File: src/rtl/sched_pkg.sv
// rtl/sched_pkg.sv - state encoding and shared constants for source_tx_scheduler
package sched_pkg;

    typedef enum logic [1:0] {
        IDLE    = 2'd0,
        GRANT   = 2'd1,
        BUSY    = 2'd2,
        RECOVER = 2'd3
    } sched_state_t;

    localparam int CNT_W              = 16;
    localparam int DEF_TIMEOUT_CYCLES = 4096;

endpackage

File: src/rtl/source_tx_scheduler_if.sv
// rtl/source_tx_scheduler_if.sv - grant/acknowledge handshake between scheduler and Slave FIFO writer
interface source_tx_scheduler_if #(
    parameter int NUM_SOURCES = 4,
    parameter int SRC_W       = $clog2(NUM_SOURCES)
);
    logic                   GRANT_VALID;
    logic [SRC_W-1:0]       GRANT_SRC;
    logic [7:0]             GRANT_LEN;
    logic [NUM_SOURCES-1:0] GRANT_ONEHOT;
    logic                   GRANT_ACK;
    logic [NUM_SOURCES-1:0] MSG_SENT;

    modport master (
        output GRANT_VALID, GRANT_SRC, GRANT_LEN, GRANT_ONEHOT,
        input  GRANT_ACK, MSG_SENT
    );

    modport slave (
        input  GRANT_VALID, GRANT_SRC, GRANT_LEN, GRANT_ONEHOT,
        output GRANT_ACK, MSG_SENT
    );
endinterface

File: src/rtl/source_tx_scheduler_rr_pick.sv
// rtl/source_tx_scheduler_rr_pick.sv - rotating priority encoder: first request at or after ptr
module rr_pick #(
    parameter int N = 4,
    parameter int W = $clog2(N)
) (
    input  logic [N-1:0] req,
    input  logic [W-1:0] ptr,
    output logic         found,
    output logic [W-1:0] idx
);
    int         pos;
    logic [W-1:0] cand;

    // Scan from the far end backwards so the closest request to ptr is written last.
    always_comb begin
        found = 1'b0;
        idx   = '0;
        pos   = 0;
        cand  = '0;
        for (int k = N - 1; k >= 0; k--) begin
            pos = int'(ptr) + k;
            if (pos >= N) pos = pos - N;
            cand = pos[W-1:0];
            if (req[cand]) begin
                found = 1'b1;
                idx   = cand;
            end
        end
    end
endmodule

File: src/rtl/source_tx_scheduler.sv
// rtl/source_tx_scheduler.sv - weighted round-robin grant scheduler for the Slave FIFO write path
// Optional per-source grant counters: SOURCE_TX_SCHED_STATS_EN.
`ifndef NUM_SOURCES
`define NUM_SOURCES 4
`endif

module source_tx_scheduler
    import sched_pkg::*;
#(
    parameter int NUM_SOURCES    = `NUM_SOURCES,
    parameter int SRC_W          = $clog2(NUM_SOURCES),
    parameter int WEIGHT_W       = 4,
    parameter int TIMEOUT_CYCLES = DEF_TIMEOUT_CYCLES
) (
    input  logic                            CLK,
    input  logic                            RST,
    input  logic [NUM_SOURCES-1:0]          GOT_FULL_MSG,
    input  logic [NUM_SOURCES*8-1:0]        MSG_LEN_BUS,
    input  logic [NUM_SOURCES*WEIGHT_W-1:0] WEIGHT_BUS,
    input  logic [NUM_SOURCES-1:0]          SRC_ENABLE,
    source_tx_scheduler_if.master           gnt,
    output logic                            TIMEOUT_ERR,
    output logic [NUM_SOURCES*CNT_W-1:0]    GRANT_CNT_BUS,
    output logic [1:0]                      state_monitor
);
    localparam int TMO_W = $clog2(TIMEOUT_CYCLES + 1);

    sched_state_t           state;
    logic [SRC_W-1:0]       rr_ptr;
    logic [SRC_W-1:0]       grant_src;
    logic [WEIGHT_W-1:0]    quota_left;
    logic [TMO_W-1:0]       tmo_cnt;
    logic                   grant_valid;
    logic [7:0]             grant_len;
    logic [NUM_SOURCES-1:0] grant_onehot;

    logic [NUM_SOURCES-1:0] eligible;
    logic                   pick_found;
    logic [SRC_W-1:0]       pick_idx;
    logic [WEIGHT_W-1:0]    pick_weight;
    logic                   sent_granted;
    logic                   tmo_hit;
    logic [SRC_W-1:0]       next_ptr;

    assign eligible = GOT_FULL_MSG & SRC_ENABLE;

    rr_pick #(.N(NUM_SOURCES), .W(SRC_W)) u_pick (
        .req   (eligible),
        .ptr   (rr_ptr),
        .found (pick_found),
        .idx   (pick_idx)
    );

    assign pick_weight  = WEIGHT_BUS[pick_idx*WEIGHT_W +: WEIGHT_W];
    assign sent_granted = gnt.MSG_SENT[grant_src];
    assign tmo_hit      = (tmo_cnt == TMO_W'(TIMEOUT_CYCLES - 1));
    assign next_ptr     = (grant_src == SRC_W'(NUM_SOURCES - 1)) ? '0 : grant_src + 1'b1;

    always_ff @(posedge CLK or negedge RST) begin
        if (!RST) begin
            state        <= IDLE;
            rr_ptr       <= '0;
            quota_left   <= '0;
            tmo_cnt      <= '0;
            grant_valid  <= 1'b0;
            grant_src    <= '0;
            grant_len    <= '0;
            grant_onehot <= '0;
            TIMEOUT_ERR  <= 1'b0;
        end else begin
            TIMEOUT_ERR <= 1'b0;
            case (state)
                IDLE: begin
                    if (pick_found) begin
                        state        <= GRANT;
                        grant_valid  <= 1'b1;
                        grant_src    <= pick_idx;
                        grant_len    <= MSG_LEN_BUS[pick_idx*8 +: 8];
                        grant_onehot <= NUM_SOURCES'(1) << pick_idx;
                        tmo_cnt      <= '0;
                        // quota_left == 0 marks an exhausted quota, so a repeat winner reloads too
                        if (pick_idx != grant_src || quota_left == '0)
                            quota_left <= (pick_weight == '0) ? WEIGHT_W'(1) : pick_weight;
                    end
                end
                GRANT, BUSY: begin
                    if (sent_granted && (state == BUSY || gnt.GRANT_ACK)) begin
                        state        <= IDLE;
                        grant_valid  <= 1'b0;
                        grant_onehot <= '0;
                        if (quota_left > WEIGHT_W'(1)) begin
                            quota_left <= quota_left - 1'b1;
                        end else begin
                            quota_left <= '0;
                            rr_ptr     <= next_ptr;
                        end
                    end else if (tmo_hit) begin
                        state        <= RECOVER;
                        grant_valid  <= 1'b0;
                        grant_onehot <= '0;
                        TIMEOUT_ERR  <= 1'b1;
                        quota_left   <= '0;
                        rr_ptr       <= next_ptr;
                    end else begin
                        tmo_cnt <= tmo_cnt + 1'b1;
                        if (state == GRANT && gnt.GRANT_ACK) begin
                            state       <= BUSY;
                            grant_valid <= 1'b0;
                        end
                    end
                end
                default: state <= IDLE;
            endcase
        end
    end

    assign gnt.GRANT_VALID  = grant_valid;
    assign gnt.GRANT_SRC    = grant_src;
    assign gnt.GRANT_LEN    = grant_len;
    assign gnt.GRANT_ONEHOT = grant_onehot;
    assign state_monitor    = state;

`ifdef SOURCE_TX_SCHED_STATS_EN
    logic [CNT_W-1:0] grant_cnt [NUM_SOURCES];

    always_ff @(posedge CLK or negedge RST) begin
        if (!RST) begin
            for (int i = 0; i < NUM_SOURCES; i++) grant_cnt[i] <= '0;
        end else if (state == GRANT && gnt.GRANT_ACK && grant_cnt[grant_src] != '1) begin
            grant_cnt[grant_src] <= grant_cnt[grant_src] + 1'b1;
        end
    end

    for (genvar g = 0; g < NUM_SOURCES; g++) begin : g_cnt
        assign GRANT_CNT_BUS[g*CNT_W +: CNT_W] = grant_cnt[g];
    end
`else
    assign GRANT_CNT_BUS = '0;
`endif

endmodule
File: src/flat_wrapper.sv
// flat-port wrapper written by rule: the top's interface ports become plain ports
module source_tx_scheduler_flat import sched_pkg::*;
#(
    parameter int NUM_SOURCES    = `NUM_SOURCES,
    parameter int SRC_W          = $clog2(NUM_SOURCES),
    parameter int WEIGHT_W       = 4,
    parameter int TIMEOUT_CYCLES = DEF_TIMEOUT_CYCLES
)
  (CLK, RST, GOT_FULL_MSG, MSG_LEN_BUS, WEIGHT_BUS, SRC_ENABLE, TIMEOUT_ERR, GRANT_CNT_BUS, state_monitor, gnt_GRANT_VALID, gnt_GRANT_SRC, gnt_GRANT_LEN, gnt_GRANT_ONEHOT, gnt_GRANT_ACK, gnt_MSG_SENT);
  source_tx_scheduler_if #(.NUM_SOURCES(NUM_SOURCES), .SRC_W(SRC_W)) gnt_i ();
  input  logic CLK;
  input  logic RST;
  input  logic [NUM_SOURCES-1:0] GOT_FULL_MSG;
  input  logic [NUM_SOURCES*8-1:0] MSG_LEN_BUS;
  input  logic [NUM_SOURCES*WEIGHT_W-1:0] WEIGHT_BUS;
  input  logic [NUM_SOURCES-1:0] SRC_ENABLE;
  output logic TIMEOUT_ERR;
  output logic [NUM_SOURCES*CNT_W-1:0] GRANT_CNT_BUS;
  output logic [1:0] state_monitor;
  output wire logic [$bits(gnt_i.GRANT_VALID)-1:0] gnt_GRANT_VALID;
  output wire logic [$bits(gnt_i.GRANT_SRC)-1:0] gnt_GRANT_SRC;
  output wire logic [$bits(gnt_i.GRANT_LEN)-1:0] gnt_GRANT_LEN;
  output wire logic [$bits(gnt_i.GRANT_ONEHOT)-1:0] gnt_GRANT_ONEHOT;
  input wire logic [$bits(gnt_i.GRANT_ACK)-1:0] gnt_GRANT_ACK;
  input wire logic [$bits(gnt_i.MSG_SENT)-1:0] gnt_MSG_SENT;
  assign gnt_GRANT_VALID = gnt_i.GRANT_VALID;
  assign gnt_GRANT_SRC = gnt_i.GRANT_SRC;
  assign gnt_GRANT_LEN = gnt_i.GRANT_LEN;
  assign gnt_GRANT_ONEHOT = gnt_i.GRANT_ONEHOT;
  assign gnt_i.GRANT_ACK = gnt_GRANT_ACK;
  assign gnt_i.MSG_SENT = gnt_MSG_SENT;
  source_tx_scheduler #(.NUM_SOURCES(NUM_SOURCES), .SRC_W(SRC_W), .WEIGHT_W(WEIGHT_W), .TIMEOUT_CYCLES(TIMEOUT_CYCLES)) u_core (.CLK(CLK), .RST(RST), .GOT_FULL_MSG(GOT_FULL_MSG), .MSG_LEN_BUS(MSG_LEN_BUS), .WEIGHT_BUS(WEIGHT_BUS), .SRC_ENABLE(SRC_ENABLE), .gnt(gnt_i), .TIMEOUT_ERR(TIMEOUT_ERR), .GRANT_CNT_BUS(GRANT_CNT_BUS), .state_monitor(state_monitor));
endmodule
File: config.mk
export PLATFORM = ihp-sg13g2
export DESIGN_NAME = source_tx_scheduler_flat
export DESIGN_NICKNAME = d
export VERILOG_FILES = /design/src/rtl/sched_pkg.sv /design/src/rtl/source_tx_scheduler_if.sv /design/src/rtl/source_tx_scheduler_rr_pick.sv /design/src/rtl/source_tx_scheduler.sv /design/src/flat_wrapper.sv
export SDC_FILE = /design/constraint.sdc
export NUM_CORES = 1
export LEC_CHECK = 0
export BUFFER_PORTS_ARGS = -buffer_cell sg13g2_buf_4
export CORE_MARGIN = 20
export CORE_UTILIZATION = 35
export DETAILED_ROUTE_END_ITERATION = 12
export PLACE_DENSITY_LB_ADDON = 0.25
export SYNTH_ARGS = -nofsm -noshare
export SYNTH_HDL_FRONTEND = slang
export SYNTH_SLANG_ARGS = --single-unit
File: constraint.sdc
create_clock -name CLK -period 1.8 [get_ports CLK]
set_clock_uncertainty 0.05 [all_clocks]
set_input_delay 0.27 -clock CLK [delete_from_list [all_inputs] [get_ports CLK]]
set_output_delay 0.27 -clock CLK [all_outputs]
set_load 0.005 [all_outputs]
### Word level (Yosys, flattened, before mapping)

Index checks and enable logic that the tools add are counted.
Widths: inputs -> output; s select.

| word-level totals | value |
|---|---|
| input port bits | 63 |
| memory bits (read-only) | 0 |
| register bits | 37 |
| output and inout bits | 82 |
| latch bits | 0 |
| RAM bits | 0 |
| memories kept | 0 |

| cells by class | value |
|---|---|
| add/subtract/negate cells | 10 |
| equality and inequality tests | 12 |
| $mul | 0 |
| divide/modulo/power cells | 0 |
| bitwise gates (word level) | 1 |
| reductions and logical operators | 17 |
| muxes and demuxes | 53 |
| shift operators | 3 |
| magnitude comparators | 10 |

Operators with widths:

| kind | count |
|---|---|
| $mux 13 | 3 |
| $mux 2 | 16 |
| $mux 4 | 8 |
| $shiftx 32x6->8 | 1 |
| $pmux 13 s2 | 1 |
| $mux 1 | 16 |
| $pmux 4 s2 | 2 |
| $shiftx 16x5->4 | 1 |
| $lt 2x3->1 const B | 5 |
| $add 13x1->13 const B | 1 |
| $eq 13x12->1 const B | 1 |
| $bmux 1 s2 | 5 |
| $ge 3x3->1 const B | 3 |
| $reduce_and 3->1 | 3 |
| $logic_not 4->1 | 2 |
| $reduce_and 4->1 | 2 |
| $sub 2x1->2 const B | 4 |
| $add 2x2->3 const B | 2 |
| $ne 2x2->1 const B | 3 |
| $and 4x4->4 | 1 |
| $eq 2x2->1 const B | 2 |
| $gt 4x1->1 const B | 1 |
| $ne 2x1->1 const B | 2 |
| $ne 4x1->1 const B | 1 |
| 16 further kinds | 20 |

### Logic depth before layout (Yosys ltp)

| logic depth | value |
|---|---|
| word-level depth | 15 |
| mapped depth | 9 |
| depth with buffers taken out | 7 |

### By module

A second synthesis with hierarchy kept.

| unflattened totals | value |
|---|---|
| cell total of the unflattened synthesis | 296 |
| area, all modules | 4677.2 µm² |

Modules (own cells, without submodules):

| module | sequential area each (µm²) | area each (µm²) | cells an instance | instances |
|---|---|---|---|---|
| source_tx_scheduler | 1812.6 | 4546.6 | 284 | 1 |
| rr_pick | 0.0 | 130.6 | 12 | 1 |

### Least setup slack after synthesis

No wires, ideal clock.

| timing path | value |
|---|---|
| path kind | input port to flip-flop |
| start | in SRC_ENABLE[2] |
| end | reg u_core.quota_left[0] |
| setup time | 0.122 ns |
| stages | 7 |
| buffers on the path | 0 |
| arrival | 1.203 ns |
| setup slack | 0.425 ns |
| cell sequence | and2_1 > nand3_1 > a21oi_1 > xnor2_1 > nor4_2 > or2_1 > mux2_1 |

| between the ends | value |
|---|---|
| word-level cells in the longest chain between the ends | 13 |
| elaborated cells on any way between the ends | 28 |

Ends and longest elaborated chain:

| element | RTL line | text |
|---|---|---|
| start, declared | flat_wrapper.sv:16 | `input logic [NUM_SOURCES-1:0] SRC_ENABLE;` |
| $and 4x4->4 (*) | source_tx_scheduler.sv:45 | `assign eligible = GOT_FULL_MSG & SRC_ENABLE;` |
| $bmux 1 s2 | source_tx_scheduler_rr_pick.sv:24 | `if (req[cand]) begin` |
| $mux 1 (implied by the code) | source_tx_scheduler_rr_pick.sv:24 |  |
| $mux 2 (4 in series) | source_tx_scheduler_rr_pick.sv:24 |  |
| $shiftx 16x5->4 | source_tx_scheduler.sv:54 | `assign pick_weight = WEIGHT_BUS[pick_idx*WEIGHT_W +: WEIGHT_W];` |
| $logic_not 4->1 | source_tx_scheduler.sv:83 | `quota_left <= (pick_weight == '0) ? WEIGHT_W'(1) : pick_weight;` |
| $mux 4 | source_tx_scheduler.sv:83 |  |
| $mux 4 | source_tx_scheduler.sv:82 | `if (pick_idx != grant_src \|\| quota_left == '0)` |
| $mux 4 | source_tx_scheduler.sv:74 | `if (pick_found) begin` |
| $pmux 4 s2 | source_tx_scheduler.sv:72 | `case (state)` |
| end signal, assigned | source_tx_scheduler.sv:83 |  |
| end signal, assigned | source_tx_scheduler.sv:92 | `quota_left <= quota_left - 1'b1;` |
| end, declared | source_tx_scheduler.sv:31 | `logic [WEIGHT_W-1:0] quota_left;` |

Every way passes the cells marked *; elsewhere a longest branch is shown, timed or not. The select of a mux whose other input is x is not followed.
A chain may end at the register's enable or synchronous reset.

### Worst setup path in the final report

| timing path | value |
|---|---|
| start | reg u_core.grant_src[0] (netlist: u_core.gnt.GRANT_SRC[0]) |
| end | reg u_core.tmo_cnt[11] |

| between the ends | value |
|---|---|
| word-level cells in the longest chain between the ends | 5 |

Ends and longest elaborated chain:

| element | RTL line | text |
|---|---|---|
| start, declared | source_tx_scheduler.sv:30 | `logic [SRC_W-1:0] grant_src;` |
| start signal, assigned | source_tx_scheduler.sv:77 | `grant_src <= pick_idx;` |
| $bmux 1 s2 | source_tx_scheduler.sv:55 | `assign sent_granted = gnt.MSG_SENT[grant_src];` |
| $mux 1 (implied by the code) | source_tx_scheduler.sv:55 |  |
| $logic_and 1x1->1 | source_tx_scheduler.sv:87 | `if (sent_granted && (state == BUSY \|\| gnt.GRANT_ACK)) begin` |
| $ne 2x2->1 (no line) | - |  |
| $reduce_and 4->1 (no line) | - |  |
| end signal, assigned | source_tx_scheduler.sv:105 | `tmo_cnt <= tmo_cnt + 1'b1;` |
| end, declared | source_tx_scheduler.sv:32 | `logic [TMO_W-1:0] tmo_cnt;` |

Every way passes these cells. The select of a mux whose other input is x is not followed.

==> impl_metrics.yaml <==
status:
  status: "finished, final reports clean"
logic_synthesis:
  ys_top_cells_by_count: "66 x buf_1, 38 x o21ai_1, 37 x dfrbpq_1"
  ys_ff_latch: 37
  syn_inst: 315
  synth_top_area_share_pct: 38.7
  synth_area_sq_um: 4690
  yosys_most_used_dff: "dfrbpq_1"
  syn_area_per_cell_sq_um: 14.9
  yosys_warnings: 1
  seq_area_frac_synth_pct: 38.7
  yosys.area.top_type: "dfrbpq_1"
  synth_most_common_cell: "buf_1"
  synth.top_cells.by_area: "dfrbpq_1 39%, buf_1 10%, mux4_1 8.9%"
  netlist-cell-type-count: 31
drt:
  routedWlPerCell_microns: 26.8
  ant_nets: 0
  via_count: 2291
  via_per_inst: 5.43
  drc: 0
  wl_metal4_microns: 182
  dr.pass1.iters: 4
  drtIter0Drc: 86
  drt-total-wl_microns: 11300
  drt-metal2-wl_microns: 4870
  wl_metal3_microns: 6260
timing:
  rsz0062_at_grt: "no"
  fin_crit_sh_pct: 86.6
  drv_slew: 0
  finalHoldViolCount: 0
  tightest_slew_ns: 0.280
  fmaxAchievable_mhz: 642
  finalSetupTns_ns: 0
  maxSlewHeadroom_pct: 88.8
  drv_fanout: 0
  whs_ns: 0.192
  finalSetupViolCount: 0
  finalCriticalPeriod_ns: 1.56
grt:
  overflow: 0
  antenna_found_initial: 0
  grt_max_degree: 9
  grt_pass1_vias: 2508
  grt_usage_pct: 6.48
  grt_pass1_wl_microns: 16900
worst_setup_path:
  critPathKind: "flop to flop"
  critPathLaunchType: "flop"
  critPathCaptureType: "flop"
  arrival_ns: 1.62
  crit_chain: "mux4_1, nand2b_1, a22oi_1, nor2_2, buf_1, o21ai_1, nand2_1"
  required_ns: 1.86
  crit_path_top_delay_cell: "mux4_1"
  rrSetupSlack_ns: 0.24
  critPathMaxFanout: 7
  max_stage_delay_ns: 0.33
clock_tree:
  path_clk_slew_ns: 0.05
  cts_hold_buf: 0
  cts-resized-gates: 0
  cts_tree: "built"
  ctsLongestPathBuffers: 2
  cts_inserted_buffers: 9
  cts_setup_buffers: 0
  cts_max_level: 3
  cts.sinks: 37
  clockRootBuffer: "buf_4"
  clock_latency_ns: 0.24
pwr:
  power_frac_comb_pct: 41.9
  power_leakage_nw: 441
  power_frac_clock_pct: 11.1
  total_power_mw: 3.46
  p_switching_mw: 1.03
  power_density_nw_per_um2: 568
  seqPwrFrac_pct: 47.0
  irDropWorstVdd_uv: 5430
  intPower_mw: 2.43
  swShare_pct: 29.6
place:
  port_buffers: 80
  dp_cells: 410
  post-dp-hpwl_microns: 9450
  gp_congestion: 0.636
cells_and_area:
  layout-drive-gt1-share_pct: 23.2
  nNetsFinal: 484
  n_antenna_cell: 0
  finalNonFillerCells: 422
  utilization_pct: 48.3
  area_growth_pct: 30.1
die:
  rows: 29
  core_sq_um: 12600
  initial_core_util_pct: 37.1
  taps: 0
  die_h_microns: 156
  dieArea_sq_um: 24200
  die_w_microns: 156
  io_pins: 145
run:
  cap_violations: 0
min_path:
  min_path_type: "primary input to asynchronous set/reset pin"
## layer usage
metal	track usage (%)	share of wire, %
Metal3	12.5	55
Metal4	0.0763	1.6
Metal5	0	0
Metal2	13.3	43
## critical path: cells and delay by family (launching register included)
family / cells / cell delay, ns
DFF: 1 / 0.24
and+or+nand+nor: 3 / 0.34
muxes: 1 / 0.33
buffers and inverters: 1 / 0.16
AOI/OAI and AO/OA: 2 / 0.32
## power groups by stage
| stage | Combinational (mW) | Sequential, mW | Clock (mW) |
|---|---|---|---|
| global route | 1.61 | 1.66 | 0.435 |
| global placement | 1.43 | 1.64 | 0 |
| finish | 1.45 | 1.63 | 0.385 |
| detailed placement | 1.46 | 1.64 | 0 |
| CTS | 1.46 | 1.63 | 0.399 |
| floorplan | 0.959 | 1.60 | 0 |
## placed cells by master, fill, tap and decap left out, types with 14 or more instances in the layout
cell type  count
buf_4         89
tielo         64
o21ai_1       38
dfrbpq_1      37
nand2_1       24
buf_1         21
nor2_1        16
nand3_1       15
a21oi_1       15
mux2_1        14
## per-stage QoR
| step | cell area [sq um] | setup slack (ns) |
|---|---|---|
| finish | 6100 | 0.242 |
| global route | 6100 | 0.0976 |
| CTS | 6100 | 0.220 |
| detailed placement | 5950 | 0.176 |
| global placement | 5950 | 0.239 |
| floorplan | 5140 | 0.425 |
## layout make-up
class                   count  area, sq um
clock buffers               9          131
flip-flops and latches     37         1810
clock inverters             3         16.3
fillers                   761         6530
tie cells                  64          464
inverters                   9         49.0
repair buffers            106         1370
multi-input cells         194         2250
## cells by family (layout without fill, tap and decap cells)
group	count (synthesis)	count (layout)	synth area share, %
AOI/OAI and AO/OA	70	70	14.7
xor gates and xnor gates	3	3	0.929
buffers and inverters	83	127	13.2
DFF	37	37	38.7
muxes	25	25	14.4
other	1	64	0.155
and+or+nand+nor	96	96	18.0
## flip-flops by register name, indices dropped and copies added (netlist names)
signal	flops
u_core.gnt.GRANT_SRC	2
u_core.rr_ptr	2
u_core.gnt.GRANT_VALID	1
u_core.tmo_cnt	13
u_core.gnt.GRANT_ONEHOT	4
u_core.gnt.GRANT_LEN	8
u_core.TIMEOUT_ERR	1
u_core.state_monitor	2
u_core.quota_left	4
## worst paths after layout
| path | end | from | cells after the start |
|---|---|---|---|
| max | u_core.tmo_cnt[11] | u_core.gnt.GRANT_SRC[0] | 7 |
| min | u_core.state_monitor[0] | RST | 1 |
| max reg2reg | u_core.tmo_cnt[11] | u_core.gnt.GRANT_SRC[0] | 7 |
| min reg2reg | u_core.tmo_cnt[12] | u_core.tmo_cnt[12] | 2 |
| max in group asynchronous | u_core.tmo_cnt[4] | RST | 3 |
| min in group CLK | u_core.state_monitor[1] | gnt_GRANT_ACK | 3 |
(Power assumes the default switching activity.)
